### src/rtl/tournament_pred_pkg.sv
// Shared constants, counter helpers and metadata layout
// for the parametrised tournament branch predictor.
package tournament_pred_pkg;

    localparam logic [1:0] CTR_WEAK_TAKEN = 2'b10;
    localparam logic [1:0] CTR_WEAK_LOCAL = 2'b01;
    localparam logic [1:0] CTR_MAX        = 2'b11;
    localparam logic [1:0] CTR_MIN        = 2'b00;

    // pred_meta = {ghist, local_pred, global_pred, final_pred}
    localparam int META_FINAL  = 0;
    localparam int META_GLOBAL = 1;
    localparam int META_LOCAL  = 2;
    localparam int META_GHIST  = 3;

    typedef enum logic [1:0] {
        CMD_NONE,
        CMD_INC,
        CMD_DEC,
        CMD_INIT
    } ctr_cmd_t;

    function automatic logic [1:0] sat_inc2(input logic [1:0] v);
        return (v == CTR_MAX) ? v : v + 2'd1;
    endfunction

    function automatic logic [1:0] sat_dec2(input logic [1:0] v);
        return (v == CTR_MIN) ? v : v - 2'd1;
    endfunction

endpackage

### src/rtl/sat_counter_table.sv
// Table of 2-bit saturating counters: async read,
// one synchronous write port taking inc/dec/init commands.
module sat_counter_table
    import tournament_pred_pkg::*;
#(
    parameter int         IDX_BITS = 4,
    parameter logic [1:0] INIT_VAL = CTR_WEAK_TAKEN
) (
    input  logic                clk,
    input  logic [IDX_BITS-1:0] rd_idx,
    output logic [1:0]          rd_val,
    input  logic [1:0]          wr_cmd,
    input  logic [IDX_BITS-1:0] wr_idx
);

    logic [1:0] mem [2**IDX_BITS];

    assign rd_val = mem[rd_idx];

    always_ff @(posedge clk) begin
        case (wr_cmd)
            CMD_INC:  mem[wr_idx] <= sat_inc2(mem[wr_idx]);
            CMD_DEC:  mem[wr_idx] <= sat_dec2(mem[wr_idx]);
            CMD_INIT: mem[wr_idx] <= INIT_VAL;
            default:  ;
        endcase
    end

endmodule

### src/rtl/tournament_predictor_param.sv
// Tournament predictor: local + gshare tables with a per-PC
// chooser, table-init FSM, update metadata and perf counters.
module tournament_predictor_param
    import tournament_pred_pkg::*;
#(
    parameter int ADDR_W         = 32,
    parameter int LOCAL_IDX_BITS = 4,
    parameter int GHIST_BITS     = 8,
    parameter int PC_SHIFT       = 0,
    parameter int GSHARE         = 1,
    parameter int PERF_W         = 32
) (
    input  logic                  clk,
    input  logic                  reset,
    input  logic                  predict_valid,
    input  logic [ADDR_W-1:0]     pc_branch_addr,
    input  logic [ADDR_W-1:0]     offset,
    output logic [ADDR_W-1:0]     out_branch_addr,
    output logic                  prediction,
    output logic [GHIST_BITS+2:0] pred_meta,
    input  logic                  update_valid,
    input  logic [ADDR_W-1:0]     update_pc,
    input  logic [GHIST_BITS+2:0] update_meta,
    input  logic                  actual_taken,
    output logic                  ready,
    output logic [PERF_W-1:0]     perf_branches,
    output logic [PERF_W-1:0]     perf_mispredicts
);

    localparam int IDX_W = (LOCAL_IDX_BITS > GHIST_BITS)
                         ? LOCAL_IDX_BITS : GHIST_BITS;

    typedef enum logic {ST_INIT, ST_RUN} state_t;

    state_t                  state_q, state_d;
    logic [IDX_W-1:0]        init_idx_q;
    logic [GHIST_BITS-1:0]   ghist_q;
    logic [PERF_W-1:0]       perf_b_q, perf_m_q;
    logic                    init_we, upd_en;

    function automatic logic [LOCAL_IDX_BITS-1:0] lidx_of(
        input logic [ADDR_W-1:0] pc
    );
        return pc[PC_SHIFT +: LOCAL_IDX_BITS];
    endfunction

    function automatic logic [GHIST_BITS-1:0] gidx_of(
        input logic [ADDR_W-1:0]     pc,
        input logic [GHIST_BITS-1:0] hist
    );
        if (GSHARE != 0)
            return hist ^ pc[PC_SHIFT +: GHIST_BITS];
        return hist;
    endfunction

    // FSM: state register / next state / outputs
    always_ff @(posedge clk) begin
        if (reset) state_q <= ST_INIT;
        else       state_q <= state_d;
    end

    always_comb begin
        state_d = state_q;
        case (state_q)
            ST_INIT: if (&init_idx_q) state_d = ST_RUN;
            default: state_d = state_q;
        endcase
    end

    always_comb begin
        ready   = (state_q == ST_RUN);
        init_we = (state_q == ST_INIT) & ~reset;
    end

    assign upd_en = update_valid & ready & ~reset;

    // Predict path
    logic [1:0] local_rd, global_rd, chooser_rd;
    logic       local_pred, global_pred, final_pred;

    assign local_pred  = local_rd[1];
    assign global_pred = global_rd[1];
    assign final_pred  = chooser_rd[1] ? global_pred : local_pred;

    assign prediction      = final_pred & predict_valid & ready;
    assign pred_meta       = {ghist_q, local_pred, global_pred,
                              final_pred & ready};
    assign out_branch_addr = pc_branch_addr + offset;

    // Update path decode
    logic                      u_local, u_global, u_final;
    logic [GHIST_BITS-1:0]     u_hist;
    logic [LOCAL_IDX_BITS-1:0] lidx_u;
    logic [GHIST_BITS-1:0]     gidx_u;
    ctr_cmd_t                  dir_cmd;

    assign u_local  = update_meta[META_LOCAL];
    assign u_global = update_meta[META_GLOBAL];
    assign u_final  = update_meta[META_FINAL];
    assign u_hist   = update_meta[META_GHIST +: GHIST_BITS];
    assign lidx_u   = lidx_of(update_pc);
    assign gidx_u   = gidx_of(update_pc, u_hist);
    assign dir_cmd  = actual_taken ? CMD_INC : CMD_DEC;

    ctr_cmd_t                  l_cmd, g_cmd, c_cmd;
    logic [LOCAL_IDX_BITS-1:0] l_widx;
    logic [GHIST_BITS-1:0]     g_widx;
    logic                      l_in_range, g_in_range;

    assign l_in_range = (init_idx_q >> LOCAL_IDX_BITS) == '0;
    assign g_in_range = (init_idx_q >> GHIST_BITS) == '0;

    always_comb begin
        l_cmd  = CMD_NONE;
        g_cmd  = CMD_NONE;
        c_cmd  = CMD_NONE;
        l_widx = lidx_u;
        g_widx = gidx_u;
        unique case (1'b1)
            init_we: begin
                l_widx = init_idx_q[LOCAL_IDX_BITS-1:0];
                g_widx = init_idx_q[GHIST_BITS-1:0];
                if (l_in_range) l_cmd = CMD_INIT;
                if (l_in_range) c_cmd = CMD_INIT;
                if (g_in_range) g_cmd = CMD_INIT;
            end
            upd_en: begin
                l_cmd = dir_cmd;
                g_cmd = dir_cmd;
                // chooser only learns when the two components disagree
                if (u_local != u_global)
                    c_cmd = (u_global == actual_taken)
                          ? CMD_INC : CMD_DEC;
            end
            default: ;
        endcase
    end

    sat_counter_table #(
        .IDX_BITS (LOCAL_IDX_BITS),
        .INIT_VAL (CTR_WEAK_TAKEN)
    ) u_local_tbl (
        .clk    (clk),
        .rd_idx (lidx_of(pc_branch_addr)),
        .rd_val (local_rd),
        .wr_cmd (l_cmd),
        .wr_idx (l_widx)
    );

    sat_counter_table #(
        .IDX_BITS (GHIST_BITS),
        .INIT_VAL (CTR_WEAK_TAKEN)
    ) u_global_tbl (
        .clk    (clk),
        .rd_idx (gidx_of(pc_branch_addr, ghist_q)),
        .rd_val (global_rd),
        .wr_cmd (g_cmd),
        .wr_idx (g_widx)
    );

    sat_counter_table #(
        .IDX_BITS (LOCAL_IDX_BITS),
        .INIT_VAL (CTR_WEAK_LOCAL)
    ) u_chooser_tbl (
        .clk    (clk),
        .rd_idx (lidx_of(pc_branch_addr)),
        .rd_val (chooser_rd),
        .wr_cmd (c_cmd),
        .wr_idx (l_widx)
    );

    // Init index, non-speculative history, perf counters
    always_ff @(posedge clk) begin
        if (reset) begin
            init_idx_q <= '0;
            ghist_q    <= '0;
            perf_b_q   <= '0;
            perf_m_q   <= '0;
        end else begin
            if (init_we)
                init_idx_q <= init_idx_q + 1'b1;
            if (upd_en) begin
                ghist_q <= {ghist_q[GHIST_BITS-2:0], actual_taken};
                if (!(&perf_b_q))
                    perf_b_q <= perf_b_q + 1'b1;
                if ((u_final != actual_taken) && !(&perf_m_q))
                    perf_m_q <= perf_m_q + 1'b1;
            end
        end
    end

    assign perf_branches    = perf_b_q;
    assign perf_mispredicts = perf_m_q;

endmodule

### config.mk
export PLATFORM = asap7
export DESIGN_NAME = tournament_predictor_param
export DESIGN_NICKNAME = d
export VERILOG_FILES = /design/src/rtl/tournament_pred_pkg.sv /design/src/rtl/sat_counter_table.sv /design/src/rtl/tournament_predictor_param.sv
export SDC_FILE = /design/constraint.sdc
export NUM_CORES = 1
export LEC_CHECK = 0
export ABC_CLOCK_PERIOD_IN_PS = 1130
export BUFFER_PORTS_ARGS = -buffer_cell BUFx3_ASAP7_75t_R
export CAP_MARGIN = 5
export CORE_MARGIN = 1.5
export CORE_UTILIZATION = 45
export CORNER = BC
export DETAILED_ROUTE_END_ITERATION = 6
export SLEW_MARGIN = 30
export SYNTH_ARGS = -nofsm -noshare
export SYNTH_HDL_FRONTEND = slang
export SYNTH_SLANG_ARGS = --single-unit
### constraint.sdc
# times in ps, capacitances in fF
create_clock -name clk -period 1130 [get_ports clk]
set_input_delay 169.5 -clock clk [delete_from_list [all_inputs] [get_ports clk]]
set_output_delay 169.5 -clock clk [all_outputs]
set_load 0.5 [all_outputs]
Yosys cells after proc, flatten, opt, wreduce, memory -nomap -nowiden
Memories as Yosys holds them, arrays and structs flattened.
Index checks and enable logic that the tools add are counted.
{"block": "op_classes", "order_cmp": 0, "n_shift": 0, "n_addsub": 10, "n_reduce_logical": 11, "bitwise": 17, "div_mod_pow": 0, "n_mux": 42, "mul": 0, "n_eq_ne": 15}
{"cell": "adder 32 x 1 -> 32 bit (second input constant)", "count": 2}
{"cell": "AND reduction 32 bit", "count": 2}
{"cell": "adder 32 bit", "count": 1}
{"cell": "2-to-1 mux 2 bit", "count": 16}
{"cell": "2-to-1 mux 1 bit", "count": 21}
{"cell": "== test 2 bit (second input constant)", "count": 9}
{"cell": "bitwise XOR 8 bit", "count": 2}
{"cell": "one-hot mux 2 bit (2 select lines)", "count": 3}
{"cell": "adder 8 x 1 -> 8 bit (second input constant)", "count": 1}
{"cell": "zero test 8 bit", "count": 1}
{"cell": "2-to-1 mux 8 bit", "count": 1}
{"cell": "AND reduction 8 bit", "count": 1}
{"cell": "adder 2 x 1 -> 2 bit (second input constant)", "count": 3}
{"cell": "bitwise AND 1 bit", "count": 6}
{"cell": "== test 2 x 1 -> 1 bit (second input constant)", "count": 3}
{"cell": "zero test 2 bit", "count": 3}
{"cell": "bitwise OR 1 bit", "count": 6}
{"cell": "subtractor 2 x 1 -> 2 bit (second input constant)", "count": 3}
{"cell": "2-to-1 mux 4 bit", "count": 1}
{"cell": "AND reduction 2 bit", "count": 2}
{"cell": "inverter 1 bit", "count": 3}
{"cell": "!= test 1 bit", "count": 2}
{"cell": "== test 1 bit", "count": 1}
{"cell": "logical AND 1 bit", "count": 1}
{"cell": "zero test 1 bit", "count": 1}
{"block": "word_totals", "word_cells": 103, "register_bits": 81, "ram_bits": 576, "mem_bits_ro": 0, "mem_count": 3, "latch_bits": 0}
{"memory": "u_global_tbl.mem", "words": 256, "width": 2, "read_ports": 2, "rd_clocked_by_memory_dff": 0, "wr": 1, "line": "sat_counter_table.sv:16", "source": "logic [1:0] mem [2**IDX_BITS];"}
{"memory": "u_chooser_tbl.mem", "words": 16, "width": 2, "read_ports": 2, "rd_clocked_by_memory_dff": 0, "wr": 1, "line": "sat_counter_table.sv:16"}
{"memory": "u_local_tbl.mem", "words": 16, "width": 2, "read_ports": 2, "rd_clocked_by_memory_dff": 0, "wr": 1, "line": "sat_counter_table.sv:16"}

Depth between registers and ports, before layout
Gate-level depths: netlist of the first run.
{"block": "logic_depth", "word_depth": 9, "mapped_depth": 18, "ltp_nobuf": 13}

Modules after synthesis
Synthesis of the first run repeated with hierarchy kept, for this count alone.
{"block": "hier_totals", "hier_cells": 5380, "hier_area_um2": 629.769}
{"mod": "sat_counter_table at u_global_tbl", "area_per_inst_um2": 465.846, "cells_each": 4042, "n_inst": 1, "seq_area_each_um2": 149.299}
{"mod": "tournament_predictor_param", "area_per_inst_um2": 90.381, "cells_each": 746, "n_inst": 1, "seq_area_each_um2": 23.620}
{"mod": "sat_counter_table at u_chooser_tbl", "area_per_inst_um2": 37.733, "cells_each": 307, "n_inst": 1, "seq_area_each_um2": 9.331}
{"mod": "sat_counter_table at u_local_tbl", "area_per_inst_um2": 35.808, "cells_each": 285, "n_inst": 1, "seq_area_each_um2": 9.331}

Least setup slack after synthesis of the first run
OpenSTA, ideal clock, no wires.
{"block": "synth_path", "path_type": "input-to-output", "from": "input port pc_branch_addr[0]", "to": "output port prediction", "n_path_buf": 3, "path_slack_ps": 508.5, "path_stages": 13, "arrival_time_ps": 452.0, "cell_sequence": "BUFx2 > XOR2x2 > BUFx2 > BUFx2 > OA211x2 > OAI21x1 > OA211x2 > OR3x1 > OA211x2 > OR4x1 > OAI21x1 > AO211x2 > AND4x1"}
{"block": "synth_between", "elab_chain_cells": 5, "word_cells_on_any_way": 7}
{"item": "start, declared", "line": "tournament_predictor_param.sv:16", "source": "input logic [ADDR_W-1:0] pc_branch_addr,"}
{"item": "bitwise XOR 8 bit", "line": "tournament_predictor_param.sv:52", "source": "return hist ^ pc[PC_SHIFT +: GHIST_BITS];"}
{"item": "memory read (256 x 2 bit)"}
{"item": "2-to-1 mux 1 bit *", "line": "tournament_predictor_param.sv:83", "source": "assign final_pred = chooser_rd[1] ? global_pred : local_pred;"}
{"item": "bitwise AND 1 bit * (2 in a row)", "line": "tournament_predictor_param.sv:85", "source": "assign prediction = final_pred & predict_valid & ready;"}
{"item": "end, declared", "line": "tournament_predictor_param.sv:19", "source": "output logic prediction,"}
Every way passes the cells marked *; elsewhere a longest branch is shown, timed or not.

Worst setup path in the final report of the first run
{"block": "layout_path", "from": "input port reset", "to": "memory u_global_tbl.mem[195][1]"}
{"block": "layout_between", "elab_chain_cells": 8, "word_cells_on_any_way": 25}
{"item": "start, declared", "line": "tournament_predictor_param.sv:14", "source": "input logic reset,"}
{"item": "inverter 1 bit *", "line": "tournament_predictor_param.sv:72, tournament_predictor_param.sv:75"}
{"item": "bitwise AND 1 bit (on tied branches)", "line": "tournament_predictor_param.sv:72, tournament_predictor_param.sv:75"}
{"item": "2-to-1 mux 8 bit / one-hot mux 2 bit (2 select lines) (equally long branches)", "line": "tournament_predictor_param.sv:119", "source": "unique case (1'b1)"}
{"item": "memory read (256 x 2 bit) (tied with other cells)"}
{"item": "adder 2 x 1 -> 2 bit (tied with other cells)", "line": "tournament_pred_pkg.sv:24", "source": "return (v == CTR_MAX) ? v : v + 2'd1;"}
{"item": "2-to-1 mux 2 bit (tied with other cells)", "line": "tournament_pred_pkg.sv:24"}
{"item": "2-to-1 mux 2 bit (no line) / bitwise OR 1 bit (equally long branches) (2 in a row)"}
{"item": "end, declared", "line": "sat_counter_table.sv:16"}
Marked as above.

==> flow_summary.toml, run 1 <==
[clocking]
cts_max_level = 2
clockRootBuffer = "BUFx8"
cts_hold_buf = 0
clock_latency_ps = 83
clock-sinks = 657
ctsResizeCount = 0
numCtsBuffers = 39
cts_tree = "done"
cts.path.max_buffers = 3
clk_pin_slew_worst_paths_ps = 17
post_cts.repair.setup_buffers = 0

[timing]
hold_viol = 0
slew_viol_final = 0
setup_viol = 0
fin_skew_ps = 11.5
fin_crit_sh_pct = 76.2
maxSlewHeadroom_pct = 28.1
worst_pin_slew_ps = 230
setup_slack_ps = 269
rsz0062_at_grt = "no"
fin_crit_ps = 861
holdWs_ps = 41.5
clock.fmax_ghz = 1.16
tns_ps = 0

[critical_path]
startpoint = "reset"
cp_max_fo = 89
cp.required_ps = 1204
arrival_ps = 935
end_kind = "flop"
path_class = "primary input to flop"
regToRegStartpoint = "ready"
setup.worst_path.start_class = "primary input"

[logic_synthesis]
postSynthAreaPerCell_um2 = 0.121
netlist_area_um2 = 668
async_flop_share_pct = 0
synth_warnings = 1
synth_fp_nets = 5624
synth-main-ff-cell = "DFFHQNx1"
synth-seq-cells = 657
yosysUniqueCellTypes = 49
netlist_instances = 5511
ys_seq_area_share_pct = 28.7

[global_routing]
grt_pass1_wl_mm = 30.4
track_usage_pct = 14.5
grt_pass1_vias = 47542
grt_max_degree = 110
overflow = 0

[place]
placed_area_um2 = 661
dp_hpwl_mm = 12.9
place_congestion = 0.599
portBuffers = 196
pre_cts_slack_ps = 257

[detailed_routing]
totalWireLength_mm = 21.8
ant_nets = 0
drt-m2-wl_mm = 7.65
avgRoutedWirePerCell_um = 3.84
drc = 0
vias_per_cell = 9.87
dr_wl_m3_mm = 10.6
drt_iter0_drc = 1430
vias = 56026
first_pass_iters = 4
dr_wl_m4_mm = 2.97

[floorplan]
start_util_pct = 45.2
core_area_mm2 = 0.00148
fp-row-count = 142
ios = 221
die_h_um = 41.5
die_w_um = 41.5
die_area_mm2 = 0.00172

[power]
comb_power_share_pct = 31.2
seqPwrFrac_pct = 39.8
p_per_area_mw_per_mm2 = 3990
ir_drop_v = 0.00165
leakagePower_nw = 484
clockPowerShare_pct = 29.0
intPower_mw = 1.80
p_sw_uw = 909
swShare_pct = 33.5

[layout]
fin_area_um2 = 680
drive_above_1_share_pct = 36.6
syn_to_final_growth_pct = 1.89
antenna_cells = 0
final_cell_mix = "669 x OR3x1, 657 x DFFHQNx1, 590 x AO21x1"
layout_commonest_cell = "OR3x1"
layout.nets = 5407

[min_path]
worstHoldStart = "perf_mispredicts[31]"
worstHoldPathType = "flop to flop"

[outcome]
status = "finished, final reports clean"

[job]
maxCapViolations = 0
[registers in the layout, indices dropped and copies added, names as in the netlist]
register / flops
ghist_q: 8
ready: 1
u_global_tbl.mem: 512
perf_branches: 32
u_local_tbl.mem: 32
u_chooser_tbl.mem: 32
init_idx_q: 8
perf_mispredicts: 32
[power by group through the flow]
stage / logic [mW] / clock network (mW) / registers [mW]
2_1_floorplan: 0.732 / 0 / 1.10
3_3_place_gp: 0.822 / 0 / 1.11
3_5_place_dp: 0.828 / 0 / 1.11
4_1_cts: 0.830 / 0.785 / 1.08
5_1_grt: 0.866 / 0.809 / 1.08
6_report: 0.848 / 0.786 / 1.08
[Yosys cell counts, types with 30 or more instances]
cell      number  area share (%)
AND2x2       210             2.8
AND3x1       278             3.6
AO21x1       591             7.7
AOI211x1      98             2.6
AOI21x1       30            0.52
BUFx2        486             5.3
BUFx6f        54             1.2
DFFHQNx1     657              29
INVx1        158             1.0
MAJx2         31            0.61
NAND2x1      189             2.5
OA211x2      435             7.6
OA21x2       404             6.2
OAI21x1      522             9.1
OAI22x1       36            0.79
OR2x2        326             4.3
OR3x1        669             8.8
OR4x1         43            0.66
XNOR2x2       45             1.1
XOR2x2        63             1.5
[layout make-up]
type / count / area [um2]
Clock buffer: 64 / 17.3
Clock inverter: 5 / 0.744
Sequential cell: 657 / 192
Fill cell: 7629 / 796
Multi-Input combinational cell: 4129 / 424
Timing Repair Buffer: 307 / 29.6
Tap cell: 356 / 10.4
Inverter: 160 / 7.10
[worst max-delay path, cell delays in order]
cell and delay, ps:
BUFx3 25, INVx5 37, NAND2x2 46, AO21x2 65
NAND2x1 93, BUFx3 45, OAI22x1 16, OA211x2 26
OR5x1 34, OR4x1 39, OA31x2 63, BUFx3 52
OR3x1 29, OA211x2 27
[metrics by stage]
stage	util, %	power, mW	cells
final	46.1	2.71	5678
after detailed placement	44.8	1.94	5604
after floorplan	-	1.84	5511
after global routing	46.1	2.76	5678
after CTS	46.0	2.70	5673
after global placement	44.7	1.93	5596
[metal layers]
layer,track usage (%),vias up
M1,-,19467
M2,32.9,31381
M3,29.8,4661
M4,4.92,496
M5,2.66,19
M6,0.125,2
M7,0,-
[path summary, 6_finish.rpt]
path	to	slack, ps	cells past startpoint
setup / recovery	u_global_tbl.mem[195][1]	269	14
hold / removal	perf_mispredicts[31]	42	1
setup reg to reg	u_global_tbl.mem[195][1]	381	13
hold reg to reg	perf_mispredicts[31]	42	1
[kinds of logic (layout without fill, tap and decap cells)]
family,after synthesis,in the layout,synth area share [%]
AO/OA/AOI/OAI,2182,2182,36.1
flip-flops,657,657,28.7
XOR/XNOR,108,108,2.59
buffers and inverters,725,536,7.89
adder cells (fa/ha/maj),32,32,0.640
AND/OR/NAND/NOR,1807,1807,24.1
Power figures use the tool's default switching activity.
==> run 2: changes to the inputs <==
ABC_CLOCK_PERIOD_IN_PS = 704   (was 1130)
PLACE_DENSITY = 0.66   (was not set)
clock period = 704 ps   (was 1130 ps; I/O delays follow)
==> run 2 against run 1 <==
Clock power up 48%. Core utilization up 0.43 points. Combinational power up 63%. Final cell count up 1.2%. Total power up 57%. Non-clock buffer count up 69. Count of clock-buffer cells in the layout down 3. Critical path depth down 1. Via count up 0.41%. Setup slack worse by 160 ps. Hold slack worse by 0.26 ps. Sequential power up 60%. Critical path type is now flop to output port. Largest power group unchanged.
==> flow_summary.toml, run 2 (synthesis gave the netlist of run 1 again) <==
[floorplan]
ios = 221
die_area_mm2 = 0.00172
start_util_pct = 45.2
fp-row-count = 142
die_h_um = 41.5
core_area_mm2 = 0.00148
die_w_um = 41.5

[timing]
maxSlewHeadroom_pct = 16.5
slew_viol_final = 0
fin_crit_ps = 595
fin_skew_ps = 9.89
fin_crit_sh_pct = 84.5
setup_viol = 0
worst_pin_slew_ps = 267
clock.fmax_ghz = 1.68
hold_viol = 0
rsz0062_at_grt = "no"
setup_slack_ps = 109
tns_ps = 0

[layout]
final_cell_mix = "669 x OR3x1, 657 x DFFHQNx1, 590 x AO21x1"
drive_above_1_share_pct = 37.4
layout_commonest_cell = "OR3x1"
syn_to_final_growth_pct = 2.85
layout.nets = 5476
fin_area_um2 = 687
largest_register = "u_global_tbl.mem"
largest_register_ffs = 512
antenna_cells = 0
final_cells = 5747

[detailed_routing]
drt_iter0_drc = 1342
vias = 56254
avgRoutedWirePerCell_um = 3.71
dr_wl_m3_mm = 10.2
vias_per_cell = 9.79
totalWireLength_mm = 21.3
drc = 0
first_pass_iters = 5
drt-m2-wl_mm = 7.06
ant_nets = 0
dr_wl_m4_mm = 3.40

[global_routing]
busiest_layer = "M2"
gr-usage-m4_pct = 5.78
overflow = 0
m2_usage_pct = 32.0
grt_pass1_wl_mm = 30.1
track_usage_pct = 14.2
m3_usage_pct = 28.6
grt_max_degree = 124
grt_pass1_vias = 47618

[min_path]
worstHoldPathType = "flop to flop"

[place]
place_congestion = 0.616
placed_area_um2 = 669
portBuffers = 196
placed_cells = 5673
pre_cts_slack_ps = 81.8
dp_hpwl_mm = 13.3

[critical_path]
slowest_delay_ps = 50
arrival_ps = 489
critPathBufInv = 2
slowest_stage = "DFFHQNx1"
path_cells = "XNOR2x2 -> BUFx6f -> AND2x2 -> AO21x1 -> AO21x1 -> OAI22x1 -> OA211x2 -> AO21x1 -> AOI221x1 -> OAI21x1 -> AO211x2 -> AND4x1 -> BUFx3"
cp.required_ps = 598
critPathMostFrequentCell = "AO21x1"
setup.worst_path.start_class = "flop"
end_kind = "output port"
cp_max_fo = 50
path_class = "flop to output port"
critPathTopFamily = "compound AO/OA/AOI/OAI gates"

[clocking]
cts_tree = "done"
clk_pin_slew_worst_paths_ps = 14
clockRootBuffer = "BUFx8"
numCtsBuffers = 39
clock_latency_ps = 81
ctsResizeCount = 0
cts_max_level = 2
cts_hold_buf = 0
clock-sinks = 657
post_cts.repair.setup_buffers = 0
cts.path.max_buffers = 3

[power]
design_power_total_mw = 4.27
ir_drop_v = 0.00283
leakagePower_nw = 491
p_per_area_mw_per_mm2 = 6220

[outcome]
status = "finished, final reports clean"

[job]
maxCapViolations = 0
==> run 2: worst register-to-register path: cells and delay by family, from the launching register on <==
| kind | cells | stage delay, ps |
|---|---|---|
| AO/OA/AOI/OAI | 3 | 156 |
| buffers and inverters | 4 | 151 |
| AND/OR/NAND/NOR | 6 | 220 |
| flip-flops | 1 | 46 |
==> run 2: per-stage QoR <==
stage | util [%] | hold slack [ps]
after global placement | 45.2 | 40.5
after CTS | 46.5 | 40.5
final | 46.5 | 41.3
after global routing | 46.5 | 41.9
after floorplan | - | 39.1
after detailed placement | 45.4 | 40.5
==> run 2: final timing paths <==
kind / startpoint / slack [ps] / cells after the start / end
setup / recovery: ghist_q[0] / 109 / 13 / prediction
hold / removal: perf_mispredicts[31] / 41 / 1 / perf_mispredicts[31]
setup reg to reg: ready / 125 / 13 / u_global_tbl.mem[133][1]
hold reg to reg: perf_mispredicts[31] / 41 / 1 / perf_mispredicts[31]
==> run 2: per-layer routing <==
metal,part of all wire (%),up-vias
M1,-,19605
M2,33,30927
M3,48,5132
M4,16,560
M5,3.3,28
M6,0.080,2
M7,0.0094,-
==> run 2: layout make-up <==
class                   instances  area [um2]
fillers                      7394         789
multi-input cells            4129         424
flip-flops and latches        657         192
repair buffers                376        37.8
clock buffers                  61        15.1
well taps                     356        10.4
inverters                     160        7.10
clock inverters                 8        1.21
==> run 2: power breakdown <==
group	internal, mW	switching [mW]	leakage, nW
registers	1.64	0.0951	87.2
logic	0.579	0.803	388
clock network	0.602	0.556	15.4
==> run 3: changes to the inputs <==
ABC_CLOCK_PERIOD_IN_PS = 509   (was 704)
clock period = 509 ps   (was 704 ps; I/O delays follow)
==> run 3 against run 2 <==
The flow now finishes with violations (negative setup slack). Critical path depth is 1 higher. Combinational power is 49% higher. Non-clock buffer count is 179 higher. Routed wire length is 1.1% higher. Register-to-register slack worse by 120 ps. Clock skew is 0.43 ps higher. Hold slack worse by 19 ps. Clock power is 41% higher. Core utilization is 1.4 points higher. Critical path type unchanged. Critical endpoint unchanged. Largest cell class unchanged. Largest power group unchanged. Highest routed layer is now M6.
==> flow_summary.toml, run 3 (synthesis gave the netlist of run 1 again) <==
[outcome]
status = "finished, violations left"
failed_checks = "negative setup slack"

[global_routing]
grt_pass1_vias = 48419
grt_max_degree = 113
track_usage_pct = 14.4
overflow = 0
grt_pass1_wl_mm = 30.4

[detailed_routing]
drc = 0
ant_nets = 0
vias = 57041
first_pass_iters = 5
totalWireLength_mm = 21.6
drt_iter0_drc = 1432
avgRoutedWirePerCell_um = 3.64
vias_per_cell = 9.63

[timing]
maxSlewHeadroom_pct = 35.3
setup_slack_ps = -31.9
fin_crit_ps = 541
slew_viol_final = 0
rsz0062_at_grt = "yes"
setup_viol = 3
fin_skew_ps = 10.3
worst_pin_slew_ps = 207
hold_viol = 0
fin_crit_sh_pct = 106
clock.fmax_ghz = 1.85

[layout]
largest_register = "u_global_tbl.mem"
largest_register_ffs = 512
final_cell_mix = "669 x OR3x1, 657 x DFFHQNx1, 589 x AO21x1"
antenna_cells = 0
syn_to_final_growth_pct = 5.94
layout_commonest_cell = "OR3x1"
layout.nets = 5654
fillers = 7462
drive_above_1_share_pct = 39.4

[critical_path]
rrSetupSlack_ps = 3
arrival_ps = 465
critPathBufInv = 3
reg2reg_depth = 14
cp.required_ps = 433
cp_max_fo = 50
path_class = "flop to output port"
path_cells = "BUFx3 -> XOR2x2 -> BUFx12f -> AND2x4 -> OA21x2 -> AO21x1 -> OA22x2 -> OA211x2 -> OA21x2 -> OR4x1 -> OAI21x1 -> AO211x2 -> AND4x1 -> BUFx3"
critPathTopFamily = "compound AO/OA/AOI/OAI gates"
crit_cells = 14
startpoint = "ghist_q[0]"
setup.worst_path.start_class = "flop"
slowest_delay_ps = 44
end_kind = "output port"
regToRegStartpoint = "ready"
slowest_stage = "DFFHQNx1"

[clocking]
cts_max_level = 2
clock-sinks = 657
clk_pin_slew_worst_paths_ps = 16
cts_tree = "done"
cts.path.max_buffers = 3
numCtsBuffers = 38
clockRootBuffer = "BUFx8"
clock_latency_ps = 81

[floorplan]
start_util_pct = 45.2
die_w_um = 41.5
die_area_mm2 = 0.00172
fp-row-count = 142
core_area_mm2 = 0.00148
ios = 221
die_h_um = 41.5

[power]
leakagePower_nw = 511
design_power_total_mw = 6.09
p_per_area_mw_per_mm2 = 8610
ir_drop_v = 0.00416

[place]
portBuffers = 196
pre_cts_slack_ps = 7.95
place_congestion = 0.634
dp_hpwl_mm = 14.5

[min_path]
worstHoldStart = "reset"
worstHoldPathType = "primary input to flop"
whs_path_depth = 3

[job]
maxCapViolations = 0
==> run 3: layout make-up <==
| type | count | area [um2] | share of cell area, % |
|---|---|---|---|
| clock buffer | 57 | 15.3 | 2.16 |
| clock inverter | 10 | 1.68 | 0.237 |
| inverter | 160 | 7.10 | 1.00 |
| multi-input combinational | 4129 | 424 | 59.9 |
| sequential | 657 | 192 | 27.1 |
| tap | 356 | 10.4 | 1.47 |
| timing repair buffer | 555 | 57.7 | 8.16 |
==> run 3: metal layers <==
layer  wire length (um)  track usage (%)  vias up  share of wire, %
M1                    -                -    19960                 -
M4                 3330             5.57      589                15
M7                    0                0        -                 0
M2                 7210             32.3    31323                33
M6                   26            0.100        0              0.12
M3                10200             28.7     5152                47
M5                  824             3.46       17               3.8
==> run 3: path summary, 6_finish.rpt <==
path / end
setup / recovery: prediction
hold / removal: init_idx_q[1]
setup reg to reg: u_global_tbl.mem[177][0]
hold reg to reg: perf_mispredicts[31]
==> run 3: repair_timing <==
action / 4_1_cts / 5_1_grt
setup buffers: 3 / 6
hold buffers: 0 / 0
pin swaps: 5 / 5
gates resized for setup: 7 / 9
gates cloned: 0 / 3
endpoints found under the setup margin: 3 / 3
==> run 3: through the flow <==
stage / hold WS [ps] / std cells / setup TNS, ps / util [%] / area (um2)
2_1_floorplan: 39.1 / 5511 / 0 / - / 668
3_3_place_gp: 40.3 / 5843 / 0 / 46.6 / 688
3_5_place_dp: 40.9 / 5843 / 0 / 46.6 / 688
4_1_cts: 13.8 / 5913 / -11.9 / 47.8 / 706
5_1_grt: 17.6 / 5924 / -95.5 / 47.9 / 707
6_report: 22.2 / 5924 / -68.2 / 47.9 / 707
==> run 3: report_power, final <==
part	leakage [nW]	switching, mW	internal [mW]
sequential	87.2	0.134	2.27
combinational	408	1.14	0.911
clock	16.0	0.781	0.859
==> run 3: worst reg2reg max path: stages (launching register included) <==
cell and delay, ps:
DFFHQNx1 46, BUFx3 32, NAND2x2 26, AOI21x1 37, BUFx6f 34, AOI211x1 34, OA211x2 27, OR4x1 28
OR5x1 39, OR4x1 36, OR3x1 26, BUFx3 14, AND2x6 24, BUFx24 36, OAI21x1 46
